<file path="src/rtl/multi_input_gate_unit.sv">
// N-input gate (AND/OR/NAND/NOR, XOR/XNOR when PARITY_MODES_EN is defined) with a
// registered output and a sweep FSM that walks all 2^N_IN patterns and counts the ones.
module multi_input_gate_unit #(
  parameter int N_IN = 4,
  parameter int HOLD = 1
) (
  input  logic            clk,
  input  logic            rst,
  input  logic [2:0]      mode,
  input  logic [N_IN-1:0] in_vec,
  input  logic            in_valid,
  input  logic            sweep_start,
  output logic            out_y,
  output logic            out_valid,
  output logic            sweep_busy,
  output logic            sweep_done,
  output logic [N_IN-1:0] cur_pattern,
  output logic [N_IN:0]   ones_cnt
);

  localparam int            HW        = (HOLD > 1) ? $clog2(HOLD) : 1;
  localparam logic [N_IN:0] LAST_PAT  = {1'b0, {N_IN{1'b1}}};
  localparam logic [HW-1:0] HOLD_LAST = HW'(HOLD - 1);

  typedef enum logic [1:0] {IDLE, SWEEP, DONE} state_t;

  state_t          state, state_nx;
  logic [N_IN:0]   pat;
  logic [HW-1:0]   hold_cnt;
  logic [2:0]      mode_q;
  logic            sweep_eval, norm_eval, gate_y, hold_end;

  function automatic logic gate_f(input logic [2:0] m, input logic [N_IN-1:0] v);
    case (m)
      3'd0:    gate_f = &v;
      3'd1:    gate_f = |v;
      3'd2:    gate_f = ~&v;
      3'd3:    gate_f = ~|v;
`ifdef PARITY_MODES_EN
      3'd4:    gate_f = ^v;
      3'd5:    gate_f = ~^v;
`endif
      default: gate_f = 1'b0;
    endcase
  endfunction

  assign hold_end   = (hold_cnt == HOLD_LAST);
  // Sweep evaluates once per pattern, on its first hold cycle; a start in IDLE drops the operand.
  assign sweep_eval = (state == SWEEP) && (hold_cnt == '0);
  assign norm_eval  = (state == IDLE) && in_valid && !sweep_start;
  assign gate_y     = sweep_eval ? gate_f(mode_q, pat[N_IN-1:0]) : gate_f(mode, in_vec);

  assign sweep_busy  = (state == SWEEP);
  assign sweep_done  = (state == DONE);
  assign cur_pattern = sweep_busy ? pat[N_IN-1:0] : '0;

  always_ff @(posedge clk) begin
    if (rst) state <= IDLE;
    else     state <= state_nx;
  end

  always_comb begin
    state_nx = state;
    case (state)
      IDLE:    if (sweep_start) state_nx = SWEEP;
      SWEEP:   if ((pat == LAST_PAT) && hold_end) state_nx = DONE;
      DONE:    state_nx = IDLE;
      default: state_nx = IDLE;
    endcase
  end

  always_ff @(posedge clk) begin
    if (rst) begin
      out_y     <= 1'b0;
      out_valid <= 1'b0;
      ones_cnt  <= '0;
      pat       <= '0;
      hold_cnt  <= '0;
      mode_q    <= '0;
    end else begin
      out_valid <= sweep_eval || norm_eval;
      if (sweep_eval || norm_eval) out_y <= gate_y;
      case (state)
        IDLE: if (sweep_start) begin
          mode_q   <= mode;
          ones_cnt <= '0;
          hold_cnt <= '0;
          pat      <= '0;
        end
        SWEEP: begin
          if (sweep_eval) ones_cnt <= ones_cnt + {{N_IN{1'b0}}, gate_y};
          if (hold_end) begin
            hold_cnt <= '0;
            pat      <= pat + (N_IN+1)'(1);
          end else begin
            hold_cnt <= hold_cnt + HW'(1);
          end
        end
        default: begin
          hold_cnt <= '0;
          pat      <= '0;
        end
      endcase
    end
  end

endmodule

</file>
<file path="config.mk">
export PLATFORM = asap7
export DESIGN_NAME = multi_input_gate_unit
export DESIGN_NICKNAME = d
export VERILOG_FILES = /design/src/rtl/multi_input_gate_unit.sv
export SDC_FILE = /design/constraint.sdc
export NUM_CORES = 1
export LEC_CHECK = 0
export BUFFER_PORTS_ARGS = -buffer_cell BUFx2_ASAP7_75t_R
export CAP_MARGIN = 5
export CORE_UTILIZATION = 56
export CORNER = TC
export CTS_BUF_LIST = BUFx8_ASAP7_75t_R
export DETAILED_ROUTE_END_ITERATION = 8
export GPL_ROUTABILITY_DRIVEN = 0
export PLACE_DENSITY = 0.83
export SKIP_LAST_GASP = 1
export SLEW_MARGIN = 20
export SYNTH_ARGS = -nofsm -noshare
export SYNTH_HDL_FRONTEND = slang
export SYNTH_SLANG_ARGS = --single-unit
export TNS_END_PERCENT = 5
</file>
<file path="constraint.sdc">
# times in ps, capacitances in fF
create_clock -name clk -period 280 [get_ports clk]
set_input_delay 56 -clock clk [delete_from_list [all_inputs] [get_ports clk]]
set_output_delay 56 -clock clk [all_outputs]
set_load 3 [all_outputs]
</file>
==> qor.csv, run 1 <==
stage;metric;value;unit
run_status;status;complete, no violations;
clocking;Root Driver;BUFx8;
sta;Fmax;3.74;GHz
synthesis;Syn Nets;122;
synthesis;area leader, netlist;DFFHQNx1;
worst_hold_path;Hold Path Class;in -> reg;
place;IO Port Bufs;23;
detailed_routing;initial detailed-routing violation count;28;
floorplan;Die Wd;6.93;um
critical_path;reg2reg path depth;5;
layout;Layout fillers;121;
critical_path;Arr. time, crit path;211;ps
critical_path;Max Fanout on Critical Path;7;
floorplan;die height;6.93;um
floorplan;starting density of the core;61.0;%
worst_hold_path;worst hold stages;2;
clocking;Num Clock Sinks;17;
clocking;Worst-path clk slew;14;ps
synthesis;flop and latch count out of synthesis;17;
clocking;latest clock arrival within the worst-skew pair;44;ps
sta;period utilization;95.5;%
floorplan;Die Area;48.0;um2
layout;share of cells above drive strength 1;42.6;%
sta;RSZ-0062 raised after global routing;false;
detailed_routing;via count;1079;
synthesis;Mapped Cells;111;
sta;Worst Skew;1.59;ps
sta;Final Setup Violations;0;
clocking;Setup Buffers After CTS;0;
detailed_routing;Final ANT Viol Nets;0;
grt;GR Overflow Total;0;
sta;Tightest Pin Transition;68.7;ps
synthesis;post-synthesis sequential area ratio;36.4;%
sta;max-slew violation count;0;
critical_path;R2R setup slack;33;ps
detailed_routing;Pre-Repair DR Iteration Count;2;
synthesis;Synth cell types;27;
sta;Max-slew headroom;78.5;%
synthesis;Synth area leaders;DFFHQNx1 36%, NOR2x1 7.7%, OA21x2 7.5%;
critical_path;CP required;224;ps
critical_path;CP Launch Type;register;
synthesis;Avg Cell Area, Syn;0.123;um2
layout;n_diodes;0;
sta;Total Negative Setup Slacks;0;ps
clocking;clock buffer count from CTS;3;
synthesis;top-area cell type share of the netlist area;36.4;%
sta;final hold violation count;0;
worst_hold_path;Endpoint, Worst Hold;state[0]$_SDFFE_PP0P_;
synthesis;yosys synthesis warning count;1;
sta;minimum clock period;267;ps
clocking;Clock Path Buffers;2;
layout;Multi-input gate area;7.45;um2
synthesis;Post-synth ARST share;0;%
grt;largest net degree at the start of global routing;12;
layout;most common cell after layout, fill and taps aside;BUFx2;
run;max-cap violation count;0;
critical_path;CP Capture Type;output pin;
synthesis;Primary FF master, synth;DFFHQNx1;
layout;register area;4.97;um2
critical_path;FF-to-FF Start;pat[3]$_SDFFE_PP0P_;
clocking;H-tree depth;1;
detailed_routing;total wire length;247;um
place;post-DP HPWL;192;um
layout;nets;148;
clocking;CTS tree;done;
layout;P&R area growth vs syn;22.5;%
grt;first-pass GRT wire length;428;um
detailed_routing;DRC violations left;0;
layout;final core occ;74.8;%
power_and_ir_drop;Power Density;10200;nW/um2
floorplan;I/O pin count;24;
power_and_ir_drop;Static Leak;0.0147;uW
floorplan;Placeable Area;22.3;um2
critical_path;RR Endpoint;ones_cnt[2]$_SDFFE_PP0P_;
grt;vias in the first global route;1008;
detailed_routing;WL/cell;1.45;um
layout;highest-count cells in the layout ignoring fill and taps;23 x BUFx2, 16 x DFFHQNx1, 13 x INVx1, 12 x NOR2x1;
grt;Total Routing Usage GR;6.96;%
synthesis;mapped cell area;13.6;um2
power_and_ir_drop;worst vdd ir;5.14;mV
floorplan;floorplan row count;17;
worst_hold_path;Hold Crit Start;rst;
detailed_routing;vias per inst;6.35;
critical_path;crit path kind;reg -> out;
[synth_stat cells (all sizes together) (2+ instances only)]
cell type,instances
NAND2,8
BUF,5
OR2,2
OA21,10
NOR2,12
OA211,5
OR4,3
AO21,5
OR3,2
AND4,5
AND3,10
INV,16
DFFHQN,17
AO32,3
[layer usage]
layer	up-vias	GRT usage, %	wire length (um)
M2	549	14.5	92
M7	-	0	0
M4	18	1.89	20
M1	434	-	-
M6	0	0	0
M3	78	13.4	118
M5	0	4.29	15
[cell type report]
class                      instances  share of cell area [%]
sequential                        17                    29.8
multi-input combinational         73                    44.7
clock buffer                       3                    3.15
inverter                          16                    4.46
clock inverter                     1                   0.350
tap                               34                    5.94
timing repair buffer              26                    11.6
[worst max path at each step]
stage	from	to
final	state[1]$_SDFFE_PP0P_	sweep_busy
after CTS	state[0]$_SDFFE_PP0P_	sweep_busy
after global routing	state[1]$_SDFFE_PP0P_	sweep_busy
after global placement	pat[3]$_SDFFE_PP0P_	ones_cnt[2]$_SDFFE_PP0P_
after detailed placement	pat[1]$_SDFFE_PP0P_	ones_cnt[2]$_SDFFE_PP0P_
after floorplan	pat[2]$_SDFFE_PP0P_	ones_cnt[2]$_SDFFE_PP0P_
[power by group]
part / internal [uW] / total, uW / switching [uW]
logic: 13.9 / 30.2 / 16.3
registers: 76.0 / 78.5 / 2.44
clock network: 37.3 / 62.0 / 24.6
total: 127 / 171 / 43.3
[kinds of logic (layout without fill, tap and decap cells)]
family | after synthesis | count (layout) | share of synthesized area, %
compound gates | 28 | 28 | 23.3
xor+xnor | 1 | 1 | 1.18
buf+inv | 21 | 46 | 9.31
flops | 17 | 17 | 36.4
simple gates | 44 | 44 | 29.8
[per-stage QoR]
stage	setup slack [ps]	hold WS (ps)	instances	cell area, um2	total power (uW)
2_1_floorplan	33.8	62.2	111	13.6	105
3_3_place_gp	33.2	64.1	166	16.0	110
3_5_place_dp	29.8	65.2	166	16.0	110
4_1_cts	4.04	39.2	170	16.7	171
5_1_grt	6.43	40.5	170	16.7	175
6_report	12.5	39.2	170	16.7	171
[worst max-delay path, cell delays in order (launching register included)]
cell	delay (ps)
DFFHQNx2	78
NAND2x2	34
INVx2	23
BUFx2	30
[flip-flops by register name, indices dropped and copies added (netlist names)]
name / count
mode_q: 3
ones_cnt: 5
out_valid: 1
out_y: 1
pat: 5
state: 2
[timing repair]
action                                 4_1_cts  5_1_grt
hold buffers                                 0        0
setup endpoints to repair                    1        1
gates cloned                                 0        0
gates resized for setup                      1        2
endpoints found under the hold margin        0        0
Note: power is estimated with default switching activity, not from simulation.
==> inputs of run 2 (changes only) <==
--- a/config.mk
+++ b/config.mk
@@ -12,6 +12,7 @@
 export CTS_BUF_LIST = BUFx8_ASAP7_75t_R
 export DETAILED_ROUTE_END_ITERATION = 8
 export GPL_ROUTABILITY_DRIVEN = 0
+export GPL_TIMING_DRIVEN = 0
 export PLACE_DENSITY = 0.83
 export SKIP_LAST_GASP = 1
 export SLEW_MARGIN = 20
==> run 2 against run 1 <==
Net effect: combinational power increased by 8.9%; largest cell class unchanged; first-iteration DRC count decreased by 3.6%; count of clock-buffer cells in the layout unchanged; critical path type unchanged.
==> qor.csv, run 2 (synthesis gave the netlist of run 1 again) <==
stage;metric;value;unit;change
clocking;H-tree depth;1;;unchanged
sta;RSZ-0062 raised after global routing;false;;
layout;Final Cell Area;17.1;um2;+2.7%
layout;n_diodes;0;;unchanged
layout;most common cell after layout, fill and taps aside;BUFx2;;
sta;Max-slew headroom;82.4;%;+3.9 points
place;post-DP HPWL;188;um;-2.0%
layout;nets;152;;+2.7%
critical_path;RR Endpoint;ones_cnt[2]$_SDFFE_PP0P_;;
detailed_routing;Pre-Repair DR Iteration Count;3;;+1
detailed_routing;WL/cell;1.40;um;-3.9%
critical_path;crit-path cells;INVx2 -> NAND2x2 -> INVx2 -> BUFx2;;
critical_path;reg2reg path depth;5;;unchanged
critical_path;Arr. time, crit path;208;ps;-4 ps
grt;Total Routing Usage GR;6.76;%;-0.20 points
clocking;CTS Hold Buffers Added;0;;unchanged
critical_path;Max Fanout on Critical Path;6;;-1
clocking;clock buffer count from CTS;3;;unchanged
worst_hold_path;Hold Path Class;in -> reg;;
critical_path;CP Buf/Inv Count;3;;+1
critical_path;CP required;224;ps;about the same
floorplan;floorplan row count;17;;unchanged
critical_path;crit path kind;reg -> out;;
grt;largest net degree at the start of global routing;11;;-1
sta;final worst slack;16.2;ps;+3.65 ps
power_and_ir_drop;Power Density;10100;nW/um2;-1.2%
layout;highest-count cells in the layout ignoring fill and taps;23 x BUFx2, 17 x DFFHQNx1, 13 x INVx1, 12 x NOR2x1;;
detailed_routing;total wire length;243;um;-1.6%
critical_path;crit-path leading delay family;buffers and inverters;;
run;max-cap violation count;0;;unchanged
critical_path;FF-to-FF Start;pat[2]$_SDFFE_PP0P_;;
floorplan;Die Area;48.0;um2;unchanged
sta;minimum clock period;264;ps;-3.65 ps
clocking;Worst-path clk slew;14;ps;about the same
grt;GR Overflow Total;0;;unchanged
worst_hold_path;Endpoint, Worst Hold;state[0]$_SDFFE_PP0P_;;
sta;Worst Skew;1.80;ps;+0.216 ps
critical_path;CP Capture Type;output pin;;
critical_path;Critical-path top delay cell;DFFHQNx1;;
clocking;Num Clock Sinks;17;;unchanged
worst_hold_path;Hold Crit Start;rst;;
clocking;CTS tree;done;;
detailed_routing;vias per inst;6.07;;-4.4%
sta;period utilization;94.2;%;-1.3 points
clocking;latest clock arrival within the worst-skew pair;44;ps;about the same
sta;final hold violation count;0;;unchanged
floorplan;Placeable Area;22.3;um2;unchanged
detailed_routing;via count;1056;;-2.1%
power_and_ir_drop;Static Leak;0.0154;uW;+4.6%
detailed_routing;initial detailed-routing violation count;27;;-3.6%
floorplan;starting density of the core;61.0;%;unchanged
critical_path;CP Launch Type;register;;
place;Setup WS pre-CTS;23.5;ps;-6.36 ps
sta;Fmax;3.79;GHz;+1.4%
sta;Tightest Pin Transition;56.2;ps;-12.5 ps
place;IO Port Bufs;22;;-4.3%
layout;share of cells above drive strength 1;43.6;%;+0.92 points
power_and_ir_drop;worst vdd ir;5.21;mV;+1.4%
grt;first-pass GRT wire length;430;um;+0.47%
clocking;Root Driver;BUFx8;;
floorplan;die height;6.93;um;unchanged
sta;Total Negative Setup Slacks;0;ps;unchanged
clocking;Clock Path Buffers;2;;unchanged
floorplan;I/O pin count;24;;unchanged
detailed_routing;DRC violations left;0;;unchanged
sta;Final Setup Violations;0;;unchanged
worst_hold_path;worst hold stages;2;;unchanged
floorplan;Die Wd;6.93;um;unchanged
critical_path;Levels on crit path;4;;+1
layout;biggest regs;ones_cnt x5, pat x5, mode_q x3;;
detailed_routing;Final ANT Viol Nets;0;;unchanged
place;Placed Area;16.2;um2;+1.3%
grt;vias in the first global route;1058;;+5.0%
layout;P&R area growth vs syn;25.8;%;
sta;max-slew violation count;0;;unchanged
critical_path;most frequent CP cell;INVx2;;
critical_path;max incr delay on CP;61;ps;-17 ps
run_status;status;complete, no violations;;
critical_path;R2R setup slack;27;ps;-6 ps
## run 2: changes by cell type in the layout (fill, tap and decap cells not counted), sizes merged
cell | before | now
BUF | 29 | 33
## run 2: repair_timing
item | in CTS | in global routing
setup buffers | 3 | 0
pin swaps | 1 | 0
setup endpoints to repair | 3 | 1
gates resized for setup | 1 | 1
hold endpoints to repair | 0 | 0
## run 2: worst max-delay path by stage
| stage | start | end | slack [ps] |
|---|---|---|---|
| floorplan | pat[2]$_SDFFE_PP0P_ | ones_cnt[2]$_SDFFE_PP0P_ | 34 |
| global placement | pat[2]$_SDFFE_PP0P_ | ones_cnt[2]$_SDFFE_PP0P_ | 26 |
| detailed placement | state[0]$_SDFFE_PP0P_ | sweep_busy | 23 |
| CTS | state[0]$_SDFFE_PP0P_ | sweep_busy | 4 |
| global route | state[0]$_SDFFE_PP0P_ | sweep_busy | 11 |
| finish | state[0]$_SDFFE_PP0P_ | sweep_busy | 16 |
## run 2: area by class of cell
| class | instances | area [um2] |
|---|---|---|
| clock buffer | 3 | 0.525 |
| buffer | 5 | 0.539 |
| tap | 34 | 0.991 |
| inverter | 16 | 0.744 |
| sequential | 17 | 4.96 |
| multi-input combinational | 73 | 7.45 |
| clock inverter | 1 | 0.0583 |
| timing repair buffer | 25 | 1.87 |
| fill | 121 | 5.18 |
## run 2: layer usage
layer | wire [um] | GRT usage (%) | vias up | share of wire, %
M7 | 0 | 0 | - | 0
M6 | 0 | 0 | 0 | 0
M5 | 14 | 3.42 | 0 | 5.8
M4 | 14 | 1.46 | 18 | 5.8
M3 | 115 | 13.0 | 54 | 47
M2 | 99 | 15.0 | 542 | 41
M1 | - | - | 442 | -
## run 2: where the power goes
group / leakage (uW) / switching (uW) / total, uW / internal [uW]
clock network: 0.000767 / 24.6 / 61.9 / 37.3
registers: 0.00377 / 2.29 / 78.3 / 76.0
logic: 0.0108 / 16.7 / 32.9 / 16.1
## run 2: metrics by stage
step	util [%]	cells	hold WS, ps	total power (uW)
after global placement	72.7	167	63.3	111
after detailed placement	72.7	167	65.6	111
after global routing	76.8	174	32.2	177
final	76.8	174	31.8	173
after floorplan	-	111	62.2	105
after CTS	76.7	174	32.5	173
==> inputs of run 3 (changes only) <==
--- a/config.mk
+++ b/config.mk
@@ -14,6 +14,7 @@
 export GPL_ROUTABILITY_DRIVEN = 0
 export GPL_TIMING_DRIVEN = 0
 export PLACE_DENSITY = 0.83
+export SETUP_SLACK_MARGIN = 50.0
 export SKIP_LAST_GASP = 1
 export SLEW_MARGIN = 20
 export SYNTH_ARGS = -nofsm -noshare
==> run 3 against run 2 <==
Net effect: worst setup slack better by 18 ps; critical path depth is 2 higher; non-clock buffer count is 8 higher; count of clock-buffer cells in the layout stayed put; final cell count is 4.6% higher; clock skew is 0.48 ps lower; largest cell class unchanged; largest power group unchanged.
==> qor.csv, run 3 (synthesis gave the netlist of run 1 again) <==
stage;metric;value;unit;change
layout;Layout fillers;109;;-9.9%
critical_path;CP required;313;ps;+89 ps
layout;biggest regs;ones_cnt x5, pat x5, mode_q x3;;
layout;Finished Layout Cells;182;;+4.6%
detailed_routing;via count;1130;;+7.0%
power_and_ir_drop;Cell Int Power;130;uW;+0.75%
clocking;clock buffer count from CTS;3;;unchanged
power_and_ir_drop;Combinational Power Share;20.0;%;+1.0 points
run;max-cap violation count;0;;unchanged
floorplan;floorplan row count;17;;unchanged
detailed_routing;vias per inst;6.21;;+2.3%
layout;share of cells above drive strength 1;45.9;%;+2.4 points
critical_path;R2R setup slack;34;ps;+7 ps
grt;GR Overflow Total;0;;unchanged
power_and_ir_drop;Static Leak;0.0174;uW;+14%
power_and_ir_drop;worst vdd ir;5.66;mV;+8.5%
grt;Total Routing Usage GR;7.39;%;+0.62 points
layout;nets;160;;+5.3%
clocking;Worst-path clk slew;14;ps;about the same
critical_path;crit-path cells;BUFx6f -> AND4x2 -> OA31x2 -> OA21x2 -> AND4x1 -> AO32x2;;
critical_path;CP Capture Type;register;;
critical_path;Max Fanout on Critical Path;8;;+2
clocking;Root Driver;BUFx8;;
critical_path;reg2reg path depth;6;;+1
critical_path;max incr delay on CP;54;ps;-7 ps
floorplan;starting density of the core;61.0;%;unchanged
worst_hold_path;Hold Crit Start;rst;;
power_and_ir_drop;Power Density;9730;nW/um2;-3.7%
grt;largest net degree at the start of global routing;11;;unchanged
critical_path;Arr. time, crit path;279;ps;+71 ps
power_and_ir_drop;net switching power figure;44.5;uW;+2.1%
power_and_ir_drop;sw frac;25.4;%;+0.26 points
layout;most common cell after layout, fill and taps aside;BUFx2;;
layout;highest-count cells in the layout ignoring fill and taps;20 x BUFx2, 17 x DFFHQNx1, 14 x INVx1, 14 x BUFx3, 12 x NOR2x1;;
sta;Max-slew headroom;84.4;%;+2.0 points
critical_path;CP Launch Type;register;;
worst_hold_path;worst hold stages;2;;unchanged
critical_path;crit-path leading delay family;compound AO/OA/AOI/OAI gates;;
detailed_routing;Final ANT Viol Nets;0;;unchanged
grt;first-pass GRT wire length;457;um;+6.3%
detailed_routing;WL/cell;1.56;um;+12%
sta;worst hold slack;32.1;ps;+0.276 ps
detailed_routing;Pre-Repair DR Iteration Count;4;;+1
sta;final hold violation count;0;;unchanged
layout;n_diodes;0;;unchanged
floorplan;Die Area;48.0;um2;unchanged
clocking;H-tree depth;1;;unchanged
critical_path;RR Endpoint;ones_cnt[2]$_SDFFE_PP0P_;;
critical_path;CP Buf/Inv Count;1;;-2
power_and_ir_drop;Total Power;175;uW;+1.1%
sta;Tightest Pin Transition;49.8;ps;-6.38 ps
place;IO Port Bufs;22;;unchanged
sta;Fmax;4.06;GHz;+7.2%
sta;Final Setup Violations;0;;unchanged
clocking;Clock Path Buffers;2;;unchanged
power_and_ir_drop;share of power burned in registers;44.7;%;-0.5 points
worst_hold_path;Endpoint, Worst Hold;state[0]$_SDFFE_PP0P_;;
floorplan;die height;6.93;um;unchanged
worst_hold_path;Hold Path Class;in -> reg;;
sta;Worst Skew;1.32;ps;-0.478 ps
place;post-DP HPWL;194;um;+3.5%
detailed_routing;total wire length;284;um;+17%
sta;max-slew violation count;0;;unchanged
critical_path;Critical-path top delay cell;DFFHQNx1;;
clocking;latest clock arrival within the worst-skew pair;44;ps;about the same
sta;Total Negative Setup Slacks;0;ps;unchanged
grt;vias in the first global route;1072;;+1.3%
detailed_routing;initial detailed-routing violation count;37;;+37%
sta;minimum clock period;246;ps;-17.8 ps
sta;period utilization;87.9;%;-6.4 points
sta;RSZ-0062 raised after global routing;true;;
layout;P&R area growth vs syn;32.1;%;
place;placed instance count;167;;unchanged
critical_path;FF-to-FF Start;pat[0]$_SDFFE_PP0P_;;
layout;Multi-input gate area;7.45;um2;unchanged
clocking;Num Clock Sinks;17;;unchanged
floorplan;Placeable Area;22.3;um2;unchanged
floorplan;I/O pin count;24;;unchanged
clocking;CTS tree;done;;
layout;register area;4.96;um2;unchanged
floorplan;Die Wd;6.93;um;unchanged
power_and_ir_drop;Clock power frac;35.3;%;-0.5 points
detailed_routing;DRC violations left;0;;unchanged
critical_path;crit path kind;reg -> reg;;
run_status;status;complete, no violations;;
==> run 3: cell count changes in the layout (fill, tap and decap cells not counted) <==
cell / before / now
BUFx2: 23 / 20
BUFx3: 5 / 14
BUFx6f: 2 / 4
INVx1: 13 / 14
INVx2: 4 / 2
INVx3: 0 / 1
==> run 3: power groups by stage <==
stage | Combinational (uW) | Clock [uW] | Sequential [uW]
2_1_floorplan | 24.6 | 0 | 80.1
3_3_place_gp | 30.8 | 0 | 80.3
6_report | 35.0 | 61.7 | 78.3
5_1_grt | 36.2 | 63.8 | 78.4
3_5_place_dp | 31.0 | 0 | 80.4
4_1_cts | 34.6 | 61.5 | 78.3
==> run 3: per-stage QoR <==
| stage | util (%) | setup slack (ps) | cell area (um2) |
|---|---|---|---|
| detailed placement | 72.7 | 21.9 | 16.2 |
| global placement | 72.7 | 25.1 | 16.2 |
| finish | 80.7 | 34.0 | 18.0 |
| global route | 80.7 | 27.3 | 18.0 |
| CTS | 79.0 | 31.9 | 17.6 |
| floorplan | - | 34.1 | 13.6 |
==> run 3: layout make-up <==
class	count	area share [%]
flip-flops and latches	17	27.6
repair buffers	33	14.8
plain buffers	5	3.32
clock inverters	1	0.243
well taps	34	5.51
multi-input cells	73	41.4
clock buffers	3	2.92
inverters	16	4.21
==> run 3: worst reg2reg max path: stages, from the launching register on <==
cell      delay, ps
DFFHQNx1         54
BUFx6f           23
AND4x2           39
OA31x2           31
OA21x2           30
AND4x1           31
AO32x2           28
==> run 3: worst max-delay path by stage <==
stage	start	end	slack (ps)	cells past startpoint
3_3_place_gp	state[0]$_SDFFE_PP0P_	sweep_busy	25	4
3_5_place_dp	state[0]$_SDFFE_PP0P_	sweep_busy	22	4
4_1_cts	pat[2]$_SDFFE_PP0P_	ones_cnt[2]$_SDFFE_PP0P_	32	5
5_1_grt	pat[2]$_SDFFE_PP0P_	ones_cnt[2]$_SDFFE_PP0P_	27	5
2_1_floorplan	pat[2]$_SDFFE_PP0P_	ones_cnt[2]$_SDFFE_PP0P_	34	5
6_report	pat[0]$_SDFFE_PP0P_	ones_cnt[2]$_SDFFE_PP0P_	34	6
==> run 3: what timing repair did <==
item / in CTS / in global routing
pin swaps: 5 / 2
setup endpoints to repair: 15 / 12
setup buffers: 7 / 4
gates resized for setup: 5 / 2
hold buffers: 0 / 0
==> run 3: layer usage <==
layer	global-route usage (%)	wire, um	up-vias
M7	0	0	-
M6	0	0	0
M5	3.68	14	0
M4	2.40	22	16
M3	15.0	142	63
M2	14.8	104	593
M1	-	-	458
